## config.mk

```make
export PLATFORM = asap7
export DESIGN_NAME = frame_fill_engine
export DESIGN_NICKNAME = d
export VERILOG_FILES = /design/src/rtl/frame_fill_engine.sv
export SDC_FILE = /design/constraint.sdc
export NUM_CORES = 1
export LEC_CHECK = 0
export BUFFER_PORTS_ARGS = -buffer_cell BUFx2_ASAP7_75t_R
export CAP_MARGIN = 20
export CORE_UTILIZATION = 60
export CORNER = TC
export CTS_CLUSTER_SIZE = 12
export DETAILED_ROUTE_END_ITERATION = 7
export GPL_TIMING_DRIVEN = 0
export HOLD_SLACK_MARGIN = 6.0
export PLACE_DENSITY = 0.89
export SLEW_MARGIN = 20
export SYNTH_ARGS = -nofsm -noshare
export SYNTH_HDL_FRONTEND = slang
export SYNTH_SLANG_ARGS = --single-unit
export TNS_END_PERCENT = 1
```

## constraint.sdc

```tcl
# times in ps, capacitances in fF
create_clock -name clk -period 430 [get_ports clk]
set_clock_uncertainty 20 [all_clocks]
set_input_delay 21.5 -clock clk [delete_from_list [all_inputs] [get_ports clk]]
set_output_delay 21.5 -clock clk [all_outputs]
set_load 1 [all_outputs]
```

## src/rtl/frame_fill_engine.sv

```systemverilog
// frame_fill_engine: renders one 32x24 3:3:2 frame (gradient plus bouncing
// box) into the back buffer, one write beat per ce-qualified clock.
module frame_fill_engine #(
    parameter int         COLS      = 32,
    parameter int         ROWS      = 24,
    parameter int         BOX_W     = 6,
    parameter int         BOX_H     = 4,
    parameter logic [7:0] BOX_COLOR = 8'hFF,
    parameter int         ADDR_W    = 10
) (
    input  logic              clk,
    input  logic              rst_btn,
    input  logic              ce,
    input  logic              frame_start,
    output logic              wr_en,
    output logic [ADDR_W-1:0] wr_addr,
    output logic [7:0]        wr_data,
    output logic              busy,
    output logic              frame_done,
    output logic              overrun,
    output logic [4:0]        box_x,
    output logic [4:0]        box_y
);

    typedef enum logic [1:0] {
        S_IDLE,
        S_MOVE,
        S_FILL,
        S_DONE
    } state_t;

    localparam logic [4:0] X_MAX    = 5'(COLS - BOX_W);
    localparam logic [4:0] Y_MAX    = 5'(ROWS - BOX_H);
    localparam logic [4:0] LAST_COL = 5'(COLS - 1);
    localparam logic [4:0] LAST_ROW = 5'(ROWS - 1);
    localparam logic [5:0] BOX_W6   = 6'(BOX_W);
    localparam logic [5:0] BOX_H6   = 6'(BOX_H);

    state_t r_state;
    state_t w_next;

    logic [4:0]        r_col;
    logic [4:0]        r_row;
    logic [4:0]        r_box_x;
    logic [4:0]        r_box_y;
    logic              r_dx;  // 1: moving +1, 0: moving -1
    logic              r_dy;
    logic              r_wr_en;
    logic [ADDR_W-1:0] r_wr_addr;
    logic [7:0]        r_wr_data;
    logic              r_overrun;

    logic       w_beat;
    logic       w_last;
    logic       w_in_box;
    logic [5:0] w_col6;
    logic [5:0] w_row6;
    logic [5:0] w_bx6;
    logic [5:0] w_by6;
    logic [7:0] w_pixel;

    assign w_beat = (r_state == S_FILL) && ce;
    assign w_last = (r_col == LAST_COL) && (r_row == LAST_ROW);

    // 6-bit compares so box_x + BOX_W cannot wrap
    assign w_col6 = {1'b0, r_col};
    assign w_row6 = {1'b0, r_row};
    assign w_bx6  = {1'b0, r_box_x};
    assign w_by6  = {1'b0, r_box_y};

    assign w_in_box = (w_col6 >= w_bx6) && (w_col6 < w_bx6 + BOX_W6)
                   && (w_row6 >= w_by6) && (w_row6 < w_by6 + BOX_H6);

    assign w_pixel = w_in_box ? BOX_COLOR
                              : {r_col[4:2], r_row[4:2], 2'b00};

    always_comb begin
        w_next = r_state;
        case (r_state)
            S_IDLE: if (frame_start) w_next = S_MOVE;
            S_MOVE: w_next = S_FILL;
            S_FILL: if (ce && w_last) w_next = S_DONE;
            S_DONE: w_next = S_IDLE;
            default: w_next = S_IDLE;
        endcase
    end

    always_ff @(posedge clk or posedge rst_btn) begin
        if (rst_btn) r_state <= S_IDLE;
        else         r_state <= w_next;
    end

    always_ff @(posedge clk or posedge rst_btn) begin
        if (rst_btn) begin
            r_col     <= 5'd0;
            r_row     <= 5'd0;
            r_box_x   <= 5'd0;
            r_box_y   <= 5'd0;
            r_dx      <= 1'b1;
            r_dy      <= 1'b1;
            r_wr_en   <= 1'b0;
            r_wr_addr <= '0;
            r_wr_data <= 8'd0;
            r_overrun <= 1'b0;
        end else begin
            r_wr_en <= w_beat;
            if (frame_start && (r_state != S_IDLE))
                r_overrun <= 1'b1;
            if (r_state == S_MOVE) begin
                r_col <= 5'd0;
                r_row <= 5'd0;
                if (r_dx) begin
                    if (r_box_x == X_MAX) begin
                        r_dx    <= 1'b0;
                        r_box_x <= r_box_x - 5'd1;
                    end else begin
                        r_box_x <= r_box_x + 5'd1;
                    end
                end else if (r_box_x == 5'd0) begin
                    r_dx    <= 1'b1;
                    r_box_x <= 5'd1;
                end else begin
                    r_box_x <= r_box_x - 5'd1;
                end
                if (r_dy) begin
                    if (r_box_y == Y_MAX) begin
                        r_dy    <= 1'b0;
                        r_box_y <= r_box_y - 5'd1;
                    end else begin
                        r_box_y <= r_box_y + 5'd1;
                    end
                end else if (r_box_y == 5'd0) begin
                    r_dy    <= 1'b1;
                    r_box_y <= 5'd1;
                end else begin
                    r_box_y <= r_box_y - 5'd1;
                end
            end
            if (w_beat) begin
                r_wr_addr <= ADDR_W'({r_row, r_col});
                r_wr_data <= w_pixel;
                if (r_col == LAST_COL) begin
                    r_col <= 5'd0;
                    r_row <= r_row + 5'd1;
                end else begin
                    r_col <= r_col + 5'd1;
                end
            end
        end
    end

    assign wr_en      = r_wr_en;
    assign wr_addr    = r_wr_addr;
    assign wr_data    = r_wr_data;
    assign busy       = (r_state != S_IDLE);
    assign frame_done = (r_state == S_DONE);
    assign overrun    = r_overrun;
    assign box_x      = r_box_x;
    assign box_y      = r_box_y;

endmodule
```

==> metrics.md, run 1 <==
| Metric | Value |
|---|---|
| Synth top area cells | `DFFASRHQNx1 (43%), AO21x1 (6.2%), INVx1 (4.5%)` |
| Post-Route WL | `691 um` |
| Starting Density | `61.4%` |
| Synth warn | `1` |
| Post-synth top area cell | `DFFASRHQNx1` |
| FMAX | `2.98 GHz` |
| Status | `completed` |
| Die X-Extent | `roughly 10 um` |
| Time the worst path needs with I/O delays and setup | `335 ps` |
| Reg2reg path depth | `8` |
| Largest net degree at the start of global routing | `27` |
| Mapped cell area | `between 30 and 40 um2` |
| M2 wire length | `~240 um` |
| Clock Latency Late Sink | `57 ps` |
| Worst slew pin tran | `76.8 ps` |
| Setup crit end kind | `register` |
| Share of cells above drive strength 1 | `a little over a third` |
| Prevailing post-synth register cell | `DFFASRHQNx1` |
| Post-CTS Resized | `0` |
| WP data arrival | `~360 ps` |
| # Max-Cap Violations | `0` |
| Post-synthesis compound-gate area fraction | `24.7%` |
| M3 WL | `364 um` |
| Detailed Route Iter0 Violations | `slightly below 100` |
| Wire length on M4 | `67 um` |
| Core footprint | `a little over 60 um2` |
| Gr ovfl total | `0` |
| Maximum vdd drop | `2520 uV` |
| Max incr delay on CP | `84 ps` |
| Root buffer cell | `BUFx2` |
| Setup CP Type | `reg2reg` |
| Drt wl/cell | `1.58 um` |
| Synth top area share | `42.7%` |
| Sum Neg Setup Slack | `0 ps` |
| Setup violators final | `0` |
| DR vias/cell | `approximately 6.4` |
| Final worst slack | `94.7 ps` |
| Antenna cells | `0` |
| Pre-CTS WS | `107 ps` |
| Non-Filler Instances | `438` |
| Post-Synthesis Mean Instance Area | `0.133 um2` |
| Lkg Pwr | `around 33 nW` |
| CTS H-tree lvls | `2` |
| Fillers | `345` |
| Sequential element share of the synthesized area | `between 40 and 50%` |
| Initial DRT Pass Iterations | `3` |
| CTS tree | `built` |
| Adder-Cell Fraction of Synth Area | `0.344%` |
| Post-synthesis xor/xnor area fraction | `roughly 1.3%` |
| Worst reg2reg startpoint | `r_state[0]` |
| Area added between synthesis and finish | `19.9%` |
| Simple-Gate Fraction of Synth Area | `20.6%` |
| CP required | `approximately 450 ps` |
| CTS Buf Count | `5` |
| Port-buffer cells | `35` |
| Final Slew Violations | `0` |
| Crit Path Max Fanout | `10` |
| IO Pins | `36` |
| Unrepaired setup endpoints after global routing | `no` |
| Routed Antenna Nets | `0` |
| Longest Clk Path Bufs | `2` |
| Placed instance count | `422` |
| Critical Path Most Common Cell | `OA211x2` |
| #FFs+latches synth | `43` |
| Worst slew margin relative to its limit | `around 76%` |
| Die height | `9.98 um` |
| Tot Pwr | `around 0.6 mW` |
| Synth cell count leaders | `DFFASRHQNx1 (43), INVx1 (39), AO21x1 (27)` |
| Vias | `between 2000 and 3000` |
| DP HPWL | `521 um` |
| DRC | `0` |
| Main combinational cell family by area after synthesis | `compound AO/OA/AOI/OAI gates` |
| Post-layout util | `between 70% and 80%` |
| Synth unique cells | `39` |
| Async set-or-reset flop fraction in the synthesized netlist | `100%` |
| Die area | `99.5 um2` |
| Startpoint types | `register` |
| Synth Instances | `approximately 290` |
| Hold Crit Class | `in2async` |
| Final hold vios | `0` |
| Clk sinks | `43` |
| Critical path cell sequence | `INVx2 > OR3x1 > BUFx6f > INVx4 > OA211x2 > OA211x2 > AND5x2 > AO22x2` |
| CP max-delay cell | `DFFASRHQNx1` |
| Worst-path clk slew | `between 40 and 50 ps` |
| Reg2reg setup slack | `between 90 and 100 ps` |
| Pwr dens | `13100 nW/um2` |
| Placer Congestion | `0.524` |
| Number of global-route vias before repair | `between 2000 and 3000` |
| Top-count cell post-synth | `DFFASRHQNx1` |
| First-pass GRT wire length | `around 1.2 mm` |
| Tot GR Track Use | `slightly below 9%` |
| Tcrit/Tclk final | `just under 80%` |
| Num rows | `29` |
| R2R Path End | `wr_data[1]` |
| Final #Nets | `383` |
[sequential cells by signal, summed over array words and instances (netlist names)]
signal and count:
box_y 5, r_dx 1, overrun 1, wr_en 1
r_state 2, r_dy 1, wr_addr 10, wr_data 7
r_row 5, box_x 5, r_col 5
[kinds of logic (layout without fill, tap and decap cells)]
group / after synthesis / in the layout
xor gates and xnor gates: 3 / 3
AOI/OAI and AO/OA: 86 / 86
and+or+nand+nor: 84 / 84
other: 1 / 43
adders and majority gates: 1 / 1
DFF: 43 / 43
buffers and inverters: 68 / 120
[worst max-delay path by stage]
stage / start / end
after floorplan: r_col[1] / r_row[4]
after global placement: r_state[0] / wr_data[1]
after detailed placement: r_state[0] / wr_data[1]
after CTS: r_state[0] / wr_data[1]
after global routing: r_state[0] / wr_data[1]
final: r_state[0] / wr_data[1]
[routing by layer]
| metal | GRT usage [%] | up-vias | share of wire (%) |
|---|---|---|---|
| M3 | 19.1 | 162 | 53 |
| M5 | 2.23 | 0 | 2.3 |
| M7 | 0 | - | 0 |
| M6 | 0 | 0 | 0 |
| M1 | - | 1101 | - |
| M2 | 19.0 | 1525 | 35 |
| M4 | 2.47 | 22 | 9.7 |
[report_power, final]
group / switching, mW / leakage, nW / total [mW] / internal (mW)
logic: 0.178 / 25.3 / 0.339 / 0.160
clock network: 0.0404 / 0.563 / 0.0565 / 0.0161
registers: 0.0326 / 7.27 / 0.202 / 0.170
[final cells by class]
class | instances | area (um2) | share of cell area, %
Sequential cell | 43 | 16.3 | 35.6
Tie cell | 43 | 1.88 | 4.11
Timing Repair Buffer | 44 | 3.46 | 7.55
Tap cell | 58 | 1.69 | 3.70
Clock inverter | 2 | 0.146 | 0.319
Inverter | 49 | 2.35 | 5.13
Buffer | 19 | 1.59 | 3.47
Clock buffer | 6 | 0.437 | 0.956
Multi-Input combinational cell | 174 | 17.9 | 39.1
[cells in the final DEF (no fill, tap or decap), types with 2 or more instances in the layout]
cell         netlist  routed
OA21x2             9       9
OA211x2            7       7
OR3x1             11      11
INVx2              8       9
AO21x1            27      27
TIEHIx1            1      43
DFFASRHQNx1       43      43
XNOR2x2            2       2
INVx3              1       3
BUFx6f             2       2
AOI21x1           14      14
NAND2x1           16      16
OA22x2             3       3
BUFx2             13      62
OR4x1              8       8
AND4x1             3       3
AOI22x1            3       3
NOR2x1             9       9
AND2x2            16      16
BUFx3              4       4
AO21x2             7       7
INVx1             39      38
AND3x1            12      12
AO32x1             4       4
OAI21x1            6       6
AO22x1             2       2
OR2x2              4       4
[worst max-delay path, delay by kind of cell (launching register included)]
family | cells | cell delay, ps
AOI/OAI and AO/OA | 3 | 81
buffers and inverters | 3 | 57
DFF | 1 | 84
and+or+nand+nor | 2 | 74
[what timing repair did]
action	CTS	global route
hold buffers	8	0
endpoints found under the hold margin	44	0
setup buffers	0	0
[through the flow]
step	area [um2]	hold WS, ps
after floorplan	40.0	8.12
after global placement	44.3	27.4
final	45.8	7.92
after CTS	45.8	9.01
after global routing	45.8	9.81
after detailed placement	44.6	23.4
Power figures use the tool's default switching activity.
==> run 2, diff against run 1 <==
--- a/config.mk
+++ b/config.mk
@@ -7,13 +7,13 @@
 export LEC_CHECK = 0
 export BUFFER_PORTS_ARGS = -buffer_cell BUFx2_ASAP7_75t_R
 export CAP_MARGIN = 20
-export CORE_UTILIZATION = 60
+export CORE_UTILIZATION = 53
 export CORNER = TC
 export CTS_CLUSTER_SIZE = 12
 export DETAILED_ROUTE_END_ITERATION = 7
 export GPL_TIMING_DRIVEN = 0
 export HOLD_SLACK_MARGIN = 6.0
-export PLACE_DENSITY = 0.89
+export PLACE_DENSITY = 0.84
 export SLEW_MARGIN = 20
 export SYNTH_ARGS = -nofsm -noshare
 export SYNTH_HDL_FRONTEND = slang
==> constraint.sdc (replaced) <==
# times in ps, capacitances in fF
create_clock -name clk -period 295 [get_ports clk]
set_clock_uncertainty 20 [all_clocks]
set_input_delay 14.75 -clock clk [delete_from_list [all_inputs] [get_ports clk]]
set_output_delay 14.75 -clock clk [all_outputs]
set_load 1 [all_outputs]
==> metrics.md, run 2 (synthesis results as in run 1) <==
| Metric | Value |
|---|---|
| Longest Clk Path Bufs | `2 (unchanged)` |
| Seq. cell area | `16.3 um2 (unchanged)` |
| DP HPWL | `540 um (was 521 um)` |
| Commonest non-fill, non-tap cell in the layout | `BUFx2 (unchanged)` |
| Antenna cells | `0 (unchanged)` |
| Placed instance count | `426 (was 422)` |
| Clock Latency Late Sink | `54 ps (was 57 ps)` |
| Startpoint types | `register (unchanged)` |
| Post-Route WL | `725 um (was 691 um)` |
| Core footprint | `70.5 um2 (was 62.2 um2)` |
| CP max-delay cell | `DFFASRHQNx1 (unchanged)` |
| Post-Layout Inst Area | `46.7 um2 (was 45.8 um2)` |
| Starting Density | `54.1% (was 61.4%)` |
| Pre-CTS WS | `-26.3 ps (was 107 ps)` |
| CP Buf/Inv Count | `0 (was 3)` |
| Tot GR Track Use | `8.25% (was 8.82%)` |
| Initial DRT Pass Iterations | `4 (was 3)` |
| Uppermost routed layer | `M5 (unchanged)` |
| Crit Path Max Fanout | `4 (was 10)` |
| Final #Nets | `392 (was 383)` |
| Largest net degree at the start of global routing | `24 (was 27)` |
| Port-buffer cells | `35 (unchanged)` |
| First-pass GRT wire length | `1.21 mm (was 1.16 mm)` |
| Routed Antenna Nets | `0 (unchanged)` |
| Critical path cell sequence | `OR3x2 > OR2x2 > OR3x1 > OR3x1 > OA211x2 > AO21x2 (was INVx2 > OR3x1 > BUFx6f > INVx4 > OA211x2 > OA211x2 > AND5x2 > AO22x2)` |
| Tot Pwr | `0.885 mW (was 0.597 mW)` |
| Worst slew margin relative to its limit | `68.7% (was 76.0%)` |
| Worst-path clk slew | `41 ps (about the same)` |
| Pwr dens | `18900 nW/um2 (was 13100 nW/um2)` |
| Setup CP Type | `reg2reg (unchanged)` |
| Root buffer cell | `BUFx2 (unchanged)` |
| Clk sinks | `43 (unchanged)` |
| Area added between synthesis and finish | `22.4% (was 19.9%)` |
| DR vias/cell | `6.43 (was 6.42)` |
| M3 WL | `384 um (was 364 um)` |
| Max incr delay on CP | `72 ps (was 84 ps)` |
| WP data arrival | `336 ps (was 357 ps)` |
| Commonest cells after routing, fill and taps aside | `BUFx2 (61), DFFASRHQNx1 (43), TIEHIx1 (43) (was BUFx2 (62), DFFASRHQNx1 (43), TIEHIx1 (43))` |
| Critical Path Most Common Cell | `OR3x1 (was OA211x2)` |
| Die area | `110 um2 (was 99.5 um2)` |
| Placed instance area | `44.6 um2 (about the same)` |
| Failing checks | `negative setup slack` |
| CTS tree | `built (unchanged)` |
| Wire length on M4 | `68 um (was 67 um)` |
| DRC | `0 (unchanged)` |
| Num rows | `31 (was 29)` |
| Lkg Pwr | `34.4 nW (was 33.1 nW)` |
| Area of the multi-input gates | `18.0 um2 (was 17.9 um2)` |
| Die X-Extent | `10.5 um (was 9.98 um)` |
| IO Pins | `36 (unchanged)` |
| Worst slew pin tran | `100 ps (was 76.8 ps)` |
| Share of cells above drive strength 1 | `37.5% (was 35.8%)` |
| Fillers | `405 (was 345)` |
| Placer Congestion | `0.519 (was 0.524)` |
| Delay-heaviest family, CP | `simple AND/OR/NAND/NOR gates (was flip-flops)` |
| Setup violators final | `6 (was 0)` |
| Number of global-route vias before repair | `2711 (was 2636)` |
| Maximum vdd drop | `4510 uV (was 2520 uV)` |
| # Max-Cap Violations | `0 (unchanged)` |
| Largest register FFs | `10 (unchanged)` |
| Status | `complete, but fails checks (was completed)` |
| Detailed Route Iter0 Violations | `61 (was 97)` |
| Die height | `10.5 um (was 9.98 um)` |
| Vias | `2901 (was 2810)` |
| Setup crit end kind | `register (unchanged)` |
| Hold Crit Class | `in2async (unchanged)` |
| Gr ovfl total | `0 (unchanged)` |
| Tcrit/Tclk final | `103% (was 78.0%)` |
| Final Slew Violations | `0 (unchanged)` |
| Time the worst path needs with I/O delays and setup | `303 ps (was 335 ps)` |
| Drt wl/cell | `1.61 um (was 1.58 um)` |
| CTS Buf Count | `5 (unchanged)` |
| FMAX | `3.30 GHz (was 2.98 GHz)` |
| Unrepaired setup endpoints after global routing | `yes (was no)` |
| M2 wire length | `258 um (was 243 um)` |
| Final worst slack | `-8.15 ps (was 94.7 ps)` |
| CTS H-tree lvls | `2 (unchanged)` |
| Final hold vios | `0 (unchanged)` |
| Non-Filler Instances | `451 (was 438)` |
| CP required | `328 ps (was 451 ps)` |
| Reg2reg setup slack | `-8 ps (was 95 ps)` |
-- run 2: changes by cell type in the layout (fill, tap and decap cells not counted), sizes merged --
| cell | delta |
|---|---|
| BUF | +9 |
-- run 2: layer usage --
layer / vias to the layer above / GRT usage [%]
M7: - / 0
M6: 0 / 0
M5: 0 / 1.72
M4: 22 / 2.28
M3: 166 / 18.1
M2: 1594 / 17.8
M1: 1119 / -
-- run 2: final cells by class --
cell class                 count  share of cell area (%)
buffer                        18                    3.24
sequential                    43                    34.9
timing repair buffer          54                    9.08
inverter                      49                    5.09
clock inverter                 2                   0.312
multi-input combinational    174                    38.6
tap                           62                    3.87
clock buffer                   6                   0.936
tie                           43                    4.02
-- run 2: repair_timing --
| item | CTS | global route |
|---|---|---|
| hold endpoints to repair | 43 | 0 |
| setup endpoints to repair | 14 | 14 |
| pin swaps | 4 | 1 |
| gates resized for setup | 6 | 2 |
| hold buffers | 10 | 0 |
| setup buffers | 7 | 1 |
-- run 2: report_power, final --
part	internal (mW)	switching, mW
sequential	0.247	0.0420
combinational	0.246	0.270
clock	0.0235	0.0569
-- run 2: stage by stage --
stage	TNS [ps]	utilization, %	hold WS [ps]
floorplan	-77.0	-	1.37
global placement	-193	62.9	20.8
detailed placement	-222	63.3	20.9
CTS	-70.5	66.3	17.6
global route	-48.0	66.3	21.6
finish	-12.5	66.3	20.2
-- run 2: path summary, 6_finish.rpt --
kind	start	endpoint	cells after the start
setup / recovery	r_col[0]	r_row[4]	6
setup reg to reg	r_col[0]	r_row[4]	6
min in group clk	frame_start	r_state[0]	6
hold / removal	rst_btn	r_row[3]	7
max in group asynchronous	rst_btn	r_state[1]	7
hold reg to reg	wr_addr[7]	wr_addr[7]	1
-- run 2: worst min-delay path: cells and delay by family --
kind	cells	cell delay (ps)
buffers and inverters	7	115
